[config.mk]
export PLATFORM = asap7
export DESIGN_NAME = sdhci_busy_timeout_ctrl
export DESIGN_NICKNAME = d
export VERILOG_FILES = /design/src/rtl/sdhci_busy_timeout_ctrl.sv
export SDC_FILE = /design/constraint.sdc
export NUM_CORES = 1
export LEC_CHECK = 0
export BUFFER_PORTS_ARGS = -buffer_cell BUFx4_ASAP7_75t_R
export CORE_ASPECT_RATIO = 1.2
export CORE_MARGIN = 3
export CORE_UTILIZATION = 45
export CORNER = TC
export DETAILED_ROUTE_END_ITERATION = 7
export PLACE_DENSITY = 0.69
export SYNTH_ARGS = -nofsm -noshare
export SYNTH_HDL_FRONTEND = slang
export SYNTH_SLANG_ARGS = --single-unit
[constraint.sdc]
# times in ps, capacitances in fF
create_clock -name clk_i -period 520 [get_ports clk_i]
set_input_delay 78 -clock clk_i [delete_from_list [all_inputs] [get_ports clk_i]]
set_output_delay 78 -clock clk_i [all_outputs]
set_load 0.5 [all_outputs]
[src/rtl/sdhci_busy_timeout_ctrl.sv]
`default_nettype none
// ============================================================================
// Module   : sdhci_busy_timeout_ctrl
// Purpose  : Sequences the DAT0 busy phase that follows an R1b response and
//            enforces the data timeout on it. Busy detection runs on SD-clock
//            strobes; the timeout runs on clk_i through a TMCLK prescaler.
// Ports    : clk_i         - system clock
//            rst_i         - synchronous active-high reset
//            start_i       - pulse, R1b end bit received: begin busy phase
//            abort_i       - pulse, DAT-line reset: cancel silently
//            timeout_exp_i - timeout = TimeoutDivider * 2^(13+exp) clk_i cycles
//            sd_clk_en_i   - one-cycle strobe per SD clock rising edge
//            dat0_i        - synchronised DAT0 level (0 = busy)
//            busy_o        - high while WAIT_START or BUSY
//            done_o        - one-cycle pulse: busy released / never asserted
//            timeout_o     - one-cycle pulse: data timeout error
// Revision : 1.0 - initial release
// ============================================================================
module sdhci_busy_timeout_ctrl #(
  parameter int TimeoutDivider  = 13,
  parameter int BusyStartCycles = 2,
  parameter int MaxExponent     = 14
) (
  input  logic       clk_i,
  input  logic       rst_i,
  input  logic       start_i,
  input  logic       abort_i,
  input  logic [3:0] timeout_exp_i,
  input  logic       sd_clk_en_i,
  input  logic       dat0_i,
  output logic       busy_o,
  output logic       done_o,
  output logic       timeout_o
);

  localparam int PRESC_W = (TimeoutDivider > 1) ? $clog2(TimeoutDivider) : 1;
  localparam int START_W = (BusyStartCycles > 1) ? $clog2(BusyStartCycles) : 1;

  localparam logic [PRESC_W-1:0] PRESC_LAST = PRESC_W'(TimeoutDivider - 1);
  // The start cycle itself is the first counted clk_i cycle, so the counters
  // are preloaded with the state they would hold one cycle after start. This
  // places timeout_o exactly TimeoutDivider*2^(13+exp) cycles after start.
  localparam logic [PRESC_W-1:0] PRESC_INIT = (TimeoutDivider > 1) ? PRESC_W'(1) : '0;
  localparam logic [27:0]        TICKS_INIT = (TimeoutDivider > 1) ? 28'd0 : 28'd1;
  localparam logic [START_W-1:0] START_LAST = START_W'(BusyStartCycles - 1);
  localparam logic [3:0]         EXP_MAX    = 4'(MaxExponent);

  typedef enum logic [1:0] {
    IDLE       = 2'd0,
    WAIT_START = 2'd1,
    BUSY       = 2'd2
  } state_t;

  state_t               state;
  logic [PRESC_W-1:0]   presc;
  logic [27:0]          ticks;
  logic [START_W-1:0]   start_cnt;
  logic [3:0]           exp_q;

  logic [3:0]  exp_clamped;
  logic [27:0] tick_limit;
  logic        presc_wrap;
  logic        timeout_hit;
  logic        release_hit;

  assign exp_clamped = (timeout_exp_i > EXP_MAX) ? EXP_MAX : timeout_exp_i;
  assign tick_limit  = 28'd1 << (5'd13 + {1'b0, exp_q});
  assign presc_wrap  = (presc == PRESC_LAST);

  // Timeout is decided one cycle early so the registered pulse lands on the
  // cycle in which the tick counter reaches the limit.
  assign timeout_hit = presc_wrap && ((ticks + 28'd1) == tick_limit);

  // Release: DAT0 high on a strobe while busy, or the last allowed strobe of
  // the start window passing with DAT0 still high (card never went busy).
  assign release_hit = sd_clk_en_i && dat0_i &&
                       ((state == BUSY) ||
                        ((state == WAIT_START) && (start_cnt == START_LAST)));

  always_ff @(posedge clk_i) begin
    if (rst_i) begin
      state     <= IDLE;
      busy_o    <= 1'b0;
      done_o    <= 1'b0;
      timeout_o <= 1'b0;
      presc     <= '0;
      ticks     <= '0;
      start_cnt <= '0;
      exp_q     <= '0;
    end else begin
      done_o    <= 1'b0;
      timeout_o <= 1'b0;
      if (abort_i) begin
        state  <= IDLE;
        busy_o <= 1'b0;
      end else begin
        case (state)
          IDLE: begin
            if (start_i) begin
              state     <= WAIT_START;
              busy_o    <= 1'b1;
              exp_q     <= exp_clamped;
              presc     <= PRESC_INIT;
              ticks     <= TICKS_INIT;
              start_cnt <= '0;
            end
          end
          WAIT_START, BUSY: begin
            presc <= presc_wrap ? '0 : presc + 1'b1;
            if (presc_wrap && (ticks != '1)) begin
              ticks <= ticks + 28'd1;
            end
            // Release is checked first: done beats a coincident timeout.
            if (release_hit) begin
              state  <= IDLE;
              busy_o <= 1'b0;
              done_o <= 1'b1;
            end else if (timeout_hit) begin
              state     <= IDLE;
              busy_o    <= 1'b0;
              timeout_o <= 1'b1;
            end else if (sd_clk_en_i && (state == WAIT_START)) begin
              if (!dat0_i) begin
                state <= BUSY;
              end else begin
                start_cnt <= start_cnt + 1'b1;
              end
            end
          end
          default: begin
            state  <= IDLE;
            busy_o <= 1'b0;
          end
        endcase
      end
    end
  end

endmodule
`default_nettype wire

# == After elaboration in Yosys (flattened, before gate mapping) ==
# Cells that the tools add are included.
# word_totals
regBits,42
in_bits,10
out_inout_bits,3
# classes
addsub,4
order_cmp,1
n_eq_ne,14
shifts,1
n_mux,25
bitwise_logic,2
n_reduce_logical,19
# ops
op,n
$mux W28,2
$pmux W28 S2,1
$add A28 B1 Y28 const B,1
$eq A28 B28 Y1,1
$ne A28 B28 Y1 const B,1
$shl A1 B5 Y28 const A,1
$mux W4,3
$ne A2 B2 Y1 const B,6
$mux W1,10
$mux W2,5
$reduce_and A3 Y1,3
$ne A4 B4 Y1 const B,2
$pmux W4 S2,1
$reduce_and A7 Y1,1
$logic_and A1 B1 Y1,6
$add A4 B4 Y5 const A,1
$add A4 B1 Y4 const B,1
$eq A4 B4 Y1 const B,1
$gt A4 B4 Y1 const B,1
$pmux W1 S2,2
$pmux W2 S2,1
$reduce_and A4 Y1,1
$reduce_or A2 Y1,2
$reduce_or A4 Y1,1
10 further kinds,11

# == Longest topological paths before layout ==
# Gate-level depths: netlist of run 1.
# logic_depth
word_depth,7
ltp_mapped,12
ltp_nobuf,9

# == Least setup slack after synthesis of run 1 ==
# Ideal clock, no wire load.
# synth_path
path_type,register to register
from,register ticks[12]
to,register state[0]
arrival_ps,422.9
slack_ps,91.4
stages_incl_launch_ff,11
path_cell_list,DFFHQNx1 > OR4x1 > BUFx2 > OR5x1 > OA21x2 > AO21x1 > OR5x1 > OR4x1 > OA31x2 > OA211x2 > OA21x2
# synth_via
elab_chain_cells,6
word_cells_on_any_way,9
# synth_rtl
item,line,source
from (decl),56,logic [27:0] ticks;
from (signal assigned),111,ticks <= ticks + 28'd1;
$add A28 B1 Y28 (*),72,assign timeout_hit = presc_wrap && ((ticks + 28'd1) == tick_limit);
$eq A28 B28 Y1 (*),72,
$logic_and A1 B1 Y1 (*),72,
$mux W2,118,end else if (timeout_hit) begin
$mux W2,114,if (release_hit) begin
$pmux W2 S2,97,case (state)
to (signal assigned),100,state <= WAIT_START;
to (signal assigned),115,state <= IDLE;
to (signal assigned),119,state <= IDLE;
to (decl),54,state_t state;
# Mark *: on every way between the ends. The rest lies on a longest branch, timed or not.
# A chain may end at the register's enable or synchronous reset.

# == Final worst setup path of run 1 ==
# layout_path
from,register ticks[0]
to,register state[0]
# Same word-level chain as after synthesis.

==> flow_summary.yaml, run 1 <==
status:
  run_status: "finished, final reports clean"
drt:
  first_pass_iters: 4
  vias_per_cell: 7.70
  drc: 0
  vias: 3482
  wl_um: 950
  avgRoutedWirePerCell_um: 2.10
  postRouteAntennaNets: 0
  drt-initial-drc-count: 152
yosys:
  ys_warn_count: 1
  synth-seq-area-share: 0.279
  yosys.cell_types.count: 30
  synth_common_cells: "DFFHQNx1 (42), INVx1 (42), OR3x1 (32)"
  synth_ff_type: "DFFHQNx1"
  synthCells: 370
  syn_area_per_cell_um2: 0.119
  synthTopCellsByArea: "DFFHQNx1 (28%), OR3x1 (6.4%), OA21x2 (5.8%)"
  synth_top_cell_by_area: "DFFHQNx1"
  syn-num-nets: 380
  async_flop_share: 0
  synth_seq_cells: 42
  synth_top_area_share: 0.279
  syn_area_um2: 43.9
clock_network:
  postCtsHoldBufs: 0
  cts_buffer_depth: 2
  cts_buffers: 5
  clock_latency_ps: 58
  root_buffer: "BUFx2"
  clkSlewWorstSetupHoldPaths_ps: 44
  htreeDepth: 2
  cts_setup_buffers: 0
  cts-resized-gates: 0
  cts_tree: "done"
  clock-sinks: 42
sta:
  grt_setup_unrepaired: "false"
  post-route-period-util: 0.893
  hold_viol: 0
  setup_ws_ps: 55.8
  fmax_ghz: 2.15
  min_period_ps: 464
  worstMarginPinSlew_ps: 162
  slew_violations: 0
  fin_setup_tns_ps: 0
  skew_ps: 6.17
  setup_viol: 0
  maxSlewHeadroom: 0.495
critical_path:
  r2r_setup_slack_ps: 56
  start_kind: "flop"
  path_class: "flop to flop"
  reg2reg_depth: 9
  critPathArrivalTime_ps: 524
  worstReg2RegStart: "ticks[0]"
  timing.rr.end: "state[0]"
  endpoint_kind: "flop"
  crit_required_ps: 580
  critPathMaxFanout: 10
die:
  io_pins: 13
  core_um2: 94.4
  start_util: 0.465
  rows: 39
  dieWidth_um: 15.0
  die_h_um: 16.8
  die_area_um2: 253
run:
  maxCapViolations: 0
placed_design:
  dp_cells: 444
  place_area_um2: 46.2
  port-buffer-count: 12
  dpl_worst_slack_ps: 63.7
  dp_hpwl_um: 710
  gp_congestion: 0.581
pwr:
  cellPowerDensity_mw_per_mm2: 3820
  p_total_uw: 179
  peakVddDrop_mv: 1.37
  leakage_nw: 42.1
cells_and_area:
  num_antenna_cells: 0
  final.fill_count: 498
  area_delta_synth_final_pct: 6.88
  drive_gt1_frac: 0.270
  fin_area_um2: 46.9
  final_nets: 383
  instances_no_fill: 452
grt:
  grt_start_max_net_pins: 22
  overflow: 0
  first_global_vias: 3139
  grt_use_total: 0.0448
  grt_pass1_wl_um: 1510
hold_path:
  worstHoldEndpoint: "done_o"
  min_delay_path_depth: 3
  min-delay-start: "abort_i"
  hold_class: "input pin to flop"
power breakdown:
| group | switching [mW] | internal (mW) | total, mW |
|---|---|---|---|
| registers | 0.00236 | 0.0960 | 0.0984 |
| clock network | 0.0350 | 0.0201 | 0.0551 |
| logic | 0.0147 | 0.0112 | 0.0259 |
flip-flops by register name, indices dropped and copies added (netlist names):
register and flops:
busy_o 1, done_o 1, exp_q 4, presc 4, start_cnt 1, state 2, ticks 28, timeout_o 1
worst max-delay path by stage:
| stage | start | endpoint | slack [ps] | depth (start not counted) |
|---|---|---|---|---|
| after floorplan | ticks[12] | state[0] | 91 | 10 |
| after global placement | ticks[0] | state[0] | 68 | 9 |
| after detailed placement | ticks[0] | state[0] | 64 | 9 |
| after CTS | ticks[0] | state[0] | 57 | 9 |
| after global routing | ticks[12] | timeout_o | 46 | 9 |
| final | ticks[0] | state[0] | 56 | 9 |
layout by cell type (no fill, tap or decap), types with 3 or more instances in the layout:
cell type / instances
AND3x1: 17
AND2x2: 10
OAI21x1: 11
NOR2x1: 18
XOR2x2: 3
AND5x1: 4
OA211x2: 17
OR2x2: 9
AOI211x1: 7
XNOR2x2: 6
NAND2x1: 14
BUFx4: 12
OR4x1: 25
BUFx2: 5
DFFHQNx1: 42
AND4x1: 12
OA21x2: 25
BUFx3: 5
AO21x1: 24
OR3x1: 32
NOR3x1: 3
AOI21x1: 10
AO31x2: 3
OR5x1: 4
INVx1: 42
AO221x1: 3
through the flow:
step                hold slack (ps)   util
finish                         40.8  0.497
global route                   37.4  0.497
CTS                            40.4  0.497
detailed placement             66.2  0.489
global placement               66.7  0.489
floorplan                      64.1      -
cell type report:
cell class	instances	area, um^2	area share
Multi-Input combinational cell	265	28.1	0.600
Sequential cell	42	12.2	0.261
Tap cell	78	2.27	0.0485
Inverter	42	1.84	0.0392
Timing Repair Buffer	17	1.66	0.0354
Clock buffer	6	0.569	0.0121
Clock inverter	2	0.190	0.00404
critical path: stages, from the launching register on:
cell	delay (ps)
DFFHQNx1	78
OR4x1	54
OR3x1	55
OR4x1	68
XNOR2x2	36
OR4x1	41
OR4x1	42
OA31x2	28
OA211x2	39
OA21x2	24
per-layer routing:
layer	wire length, um	part of all wire	global-route usage
M5	30	0.032	0.0132
M3	479	0.50	0.0915
M2	352	0.37	0.0970
M7	0	0	0
M6	0	0	0
M4	89	0.094	0.0144
kinds of logic (layout without fill, tap and decap cells):
kind of cell	Yosys count	count (layout)	synth area share
flops	42	42	0.279
buf+inv	63	67	0.0800
compound gates	106	106	0.283
simple gates	150	150	0.325
xor+xnor	9	9	0.0329
No activity file was read; power rests on OpenSTA's default activity.
==> run 2, diff against run 1 <==
--- a/config.mk
+++ b/config.mk
@@ -11,7 +11,7 @@
 export CORE_UTILIZATION = 45
 export CORNER = TC
 export DETAILED_ROUTE_END_ITERATION = 7
-export PLACE_DENSITY = 0.69
+export PLACE_DENSITY = 0.63
 export SYNTH_ARGS = -nofsm -noshare
 export SYNTH_HDL_FRONTEND = slang
 export SYNTH_SLANG_ARGS = --single-unit
==> flow_summary.yaml, run 2 (synthesis gave the netlist of run 1 again) <==
clock_network:
  htreeDepth: 2
  clkSlewWorstSetupHoldPaths_ps: 40
  postCtsHoldBufs: 0
  clock-sinks: 42
  root_buffer: "BUFx2"
  cts_buffer_depth: 2
  clock_latency_ps: 57
  cts_buffers: 5
  cts_setup_buffers: 0
  cts_tree: "done"
  cts-resized-gates: 0
critical_path:
  setup.worst_path.end: "state[0]"
  path_buf_inv: 0
  reg2reg_depth: 9
  r2r_setup_slack_ps: 49
  crit_chain: "OR4x1 -> OR3x1 -> OR4x1 -> XNOR2x2 -> OR4x1 -> OR4x1 -> OA31x2 -> OA211x2 -> OA21x2"
  path_class: "flop to flop"
  endpoint_kind: "flop"
  worstReg2RegStart: "ticks[0]"
  crit_start: "ticks[0]"
  start_kind: "flop"
  path_depth: 9
  path_common_cell: "OR4x1"
  crit_required_ps: 577
  slowest_delay_ps: 77
  cp_slowest_cell: "DFFHQNx1"
  critPathArrivalTime_ps: 528
  crit_family: "simple AND/OR/NAND/NOR gates"
  timing.rr.end: "state[0]"
  critPathMaxFanout: 11
pwr:
  leakage_nw: 42.5
  seq_power_share: 0.523
  clock_power_share: 0.335
  peakVddDrop_mv: 1.44
  netSwitchingPower_uw: 49.4
  p_sw_frac: 0.263
  pwr-share-comb: 0.141
  intPower_uw: 138
  cellPowerDensity_mw_per_mm2: 3980
drt:
  postRouteAntennaNets: 0
  avgRoutedWirePerCell_um: 2.08
  wl_um: 941
  drt-initial-drc-count: 174
  vias_per_cell: 7.53
  vias: 3404
  drc: 0
  first_pass_iters: 4
cells_and_area:
  largest_reg_flops: 28
  final_cell_mix: "INVx1 (42), DFFHQNx1 (42), OR3x1 (32), OR4x1 (25), OA21x2 (25)"
  num_antenna_cells: 0
  drive_gt1_frac: 0.270
  utilization: 0.499
  area_delta_synth_final_pct: 7.34
  reg_top3: "ticks: 28 flops, exp_q: 4 flops, presc: 4 flops"
  final_nets: 384
  largest-register: "ticks"
  fin_area_um2: 47.1
grt:
  grt_start_max_net_pins: 22
  grt_pass1_wl_um: 1510
  overflow: 0
  grt_use_total: 0.0452
  first_global_vias: 3145
sta:
  grt_setup_unrepaired: "false"
  min_period_ps: 471
  setup_viol: 0
  hold_viol: 0
  fin_setup_tns_ps: 0
  hold_slack_ps: 44.2
  post-route-period-util: 0.905
  slew_violations: 0
  maxSlewHeadroom: 0.459
  worstMarginPinSlew_ps: 173
  fmax_ghz: 2.12
  skew_ps: 5.18
die:
  start_util: 0.465
  core_um2: 94.4
  rows: 39
  dieWidth_um: 15.0
  die_area_um2: 253
  die_h_um: 16.8
  io_pins: 13
hold_path:
  hold_class: "input pin to flop"
placed_design:
  gp_congestion: 0.568
  place_area_um2: 46.2
  dp_hpwl_um: 688
  port-buffer-count: 12
run:
  maxCapViolations: 0
status:
  run_status: "finished, final reports clean"
-- run 2: cell types whose count changed in the layout (fill, tap and decap cells not counted), sizes merged --
| cell | change |
|---|---|
| INV | -2 |
| BUF | +2 |
-- run 2: worst min-delay path by stage --
stage,startpoint,to,slack (ps),cells after the start
2_1_floorplan,start_cnt,start_cnt,64,2
3_3_place_gp,start_cnt,start_cnt,68,2
3_5_place_dp,start_cnt,start_cnt,67,2
4_1_cts,abort_i,done_o,43,3
5_1_grt,abort_i,done_o,40,3
6_report,abort_i,done_o,44,3
-- run 2: area by class of cell --
class	instances	area, um^2
Clock buffer	7	0.875
Inverter	42	1.84
Sequential cell	42	12.2
Fill cell	513	47.3
Multi-Input combinational cell	265	28.1
Tap cell	78	2.27
Timing Repair Buffer	18	1.75
-- run 2: stage by stage --
stage | std cells | power [mW] | setup slack (ps)
after floorplan | 370 | 0.124 | 91.4
after global placement | 445 | 0.129 | 62.0
after detailed placement | 445 | 0.129 | 56.7
after CTS | 452 | 0.189 | 51.6
after global routing | 452 | 0.193 | 38.6
final | 452 | 0.188 | 49.3
-- run 2: tightest hold or removal path: stages --
cell   delay [ps]
BUFx4          21
OR4x1          15
INVx1           7
-- run 2: power by group through the flow --
stage	Clock, mW	Sequential, mW	Combinational (mW)
global placement	0	0.103	0.0264
global route	0.0671	0.0983	0.0277
detailed placement	0	0.103	0.0263
floorplan	0	0.101	0.0228
finish	0.0629	0.0982	0.0265
CTS	0.0640	0.0982	0.0264
-- run 2: metal layers --
metal	global-route usage	vias to the layer above	wire length (um)
M1	-	1353	-
M2	0.0948	1860	344
M3	0.0935	165	481
M4	0.0150	26	82
M5	0.0150	0	32
M6	0	0	0
M7	0	-	0
==> run 3, diff against run 2 <==
--- a/config.mk
+++ b/config.mk
@@ -8,10 +8,11 @@
 export BUFFER_PORTS_ARGS = -buffer_cell BUFx4_ASAP7_75t_R
 export CORE_ASPECT_RATIO = 1.2
 export CORE_MARGIN = 3
-export CORE_UTILIZATION = 45
+export CORE_UTILIZATION = 35
 export CORNER = TC
+export CTS_CLUSTER_DIAMETER = 50
 export DETAILED_ROUTE_END_ITERATION = 7
-export PLACE_DENSITY = 0.63
+export PLACE_DENSITY = 0.52
 export SYNTH_ARGS = -nofsm -noshare
 export SYNTH_HDL_FRONTEND = slang
 export SYNTH_SLANG_ARGS = --single-unit
==> flow_summary.yaml, run 3 (synthesis gave the netlist of run 1 again) <==
status:
  run_status: "finished, final reports clean"
sta:
  setup_viol: 0
  fin_setup_tns_ps: 0
  fmax_ghz: 2.13
  grt_setup_unrepaired: "false"
  post-route-period-util: 0.902
  min_period_ps: 469
  slew_violations: 0
  skew_ps: 3.71
  maxSlewHeadroom: 0.486
  hold_viol: 0
  worstMarginPinSlew_ps: 164
hold_path:
  hold_class: "input pin to flop"
  min_delay_path_depth: 3
  worstHoldEndpoint: "done_o"
  min-delay-start: "abort_i"
cells_and_area:
  multi_input_area_um2: 28.1
  instances_no_fill: 464
  final.fill_count: 629
  drive_gt1_frac: 0.274
  area_delta_synth_final_pct: 9.10
  final_cell_mix: "INVx1 (42), DFFHQNx1 (42), OR3x1 (32), OR4x1 (25), OA21x2 (25)"
  ff_latch_area_um2: 12.2
  reg_top3: "ticks: 28 flops, exp_q: 4 flops, presc: 4 flops"
  largest-register: "ticks"
  largest_reg_flops: 28
  final_nets: 385
  num_antenna_cells: 0
drt:
  wl_um: 988
  drc: 0
  drt-initial-drc-count: 94
  first_pass_iters: 3
  vias_per_cell: 7.37
  vias: 3419
  postRouteAntennaNets: 0
  avgRoutedWirePerCell_um: 2.13
clock_network:
  clkSlewWorstSetupHoldPaths_ps: 26
  clock-sinks: 42
  cts-resized-gates: 0
  root_buffer: "BUFx4"
  cts_buffer_depth: 2
  clock_latency_ps: 59
  cts_setup_buffers: 0
  cts_tree: "done"
  postCtsHoldBufs: 0
  htreeDepth: 2
  cts_buffers: 5
die:
  dieWidth_um: 16.2
  rows: 44
  start_util: 0.364
  io_pins: 13
  core_um2: 121
  die_area_um2: 296
  die_h_um: 18.3
critical_path:
  path_class: "flop to flop"
  reg2reg_depth: 9
  r2r_setup_slack_ps: 51
  critPathMaxFanout: 11
  crit_start: "ticks[0]"
  start_kind: "flop"
  endpoint_kind: "flop"
  crit_required_ps: 575
  worstReg2RegStart: "ticks[0]"
  timing.rr.end: "state[0]"
  critPathArrivalTime_ps: 525
pwr:
  peakVddDrop_mv: 1.34
  cellPowerDensity_mw_per_mm2: 4330
  leakage_nw: 43.3
  p_total_uw: 207
grt:
  overflow: 0
  grt_use_total: 0.0394
  grt_pass1_wl_um: 1550
  first_global_vias: 3160
  grt_start_max_net_pins: 22
placed_design:
  gp_congestion: 0.563
  dp_hpwl_um: 729
  port-buffer-count: 12
  dp_cells: 456
run:
  maxCapViolations: 0
[run 3: cell types whose count changed in the layout (fill, tap and decap cells not counted), sizes merged]
| cell | delta |
|---|---|
| BUF | +2 |
[run 3: worst max path at each step]
stage and endpoint:
2_1_floorplan state[0], 3_3_place_gp state[0], 3_5_place_dp state[0], 4_1_cts state[0]
5_1_grt state[0], 6_report state[0]
[run 3: worst max-delay path: stages, from the launching register on]
cell	delay [ps]
DFFHQNx1	73
OR4x1	53
OR3x1	59
OR4x1	69
XNOR2x2	37
OR4x1	41
OR4x1	42
OA31x2	28
OA211x2	39
OA21x2	24
[run 3: final cells by class]
class / count / area share
timing repair buffer: 19 / 0.0384
multi-input combinational: 265 / 0.588
inverter: 42 / 0.0384
clock buffer: 8 / 0.0265
sequential: 42 / 0.256
tap: 88 / 0.0536
[run 3: metrics by stage]
stage	area [um^2]	worst slack [ps]	utilization	hold WS, ps
finish	47.9	50.7	0.397	47.2
global route	47.9	42.1	0.397	45.3
CTS	47.9	51.5	0.397	45.1
detailed placement	46.6	57.7	0.387	67.2
global placement	46.6	63.1	0.387	66.8
floorplan	43.9	91.4	-	64.1
[run 3: layer usage]
layer / wire [um] / track usage / up-vias
M6: 0 / 0 / 0
M1: - / - / 1356
M7: 0 / 0 / -
M3: 510 / 0.0822 / 116
M2: 392 / 0.0831 / 1930
M4: 60 / 0.0132 / 17
M5: 24 / 0.0106 / 0
[run 3: report_power, final]
group | internal [mW] | switching (mW) | leakage [nW]
sequential | 0.0963 | 0.00145 | 9.22
combinational | 0.0116 | 0.0157 | 32.3
clock | 0.0480 | 0.0341 | 1.76
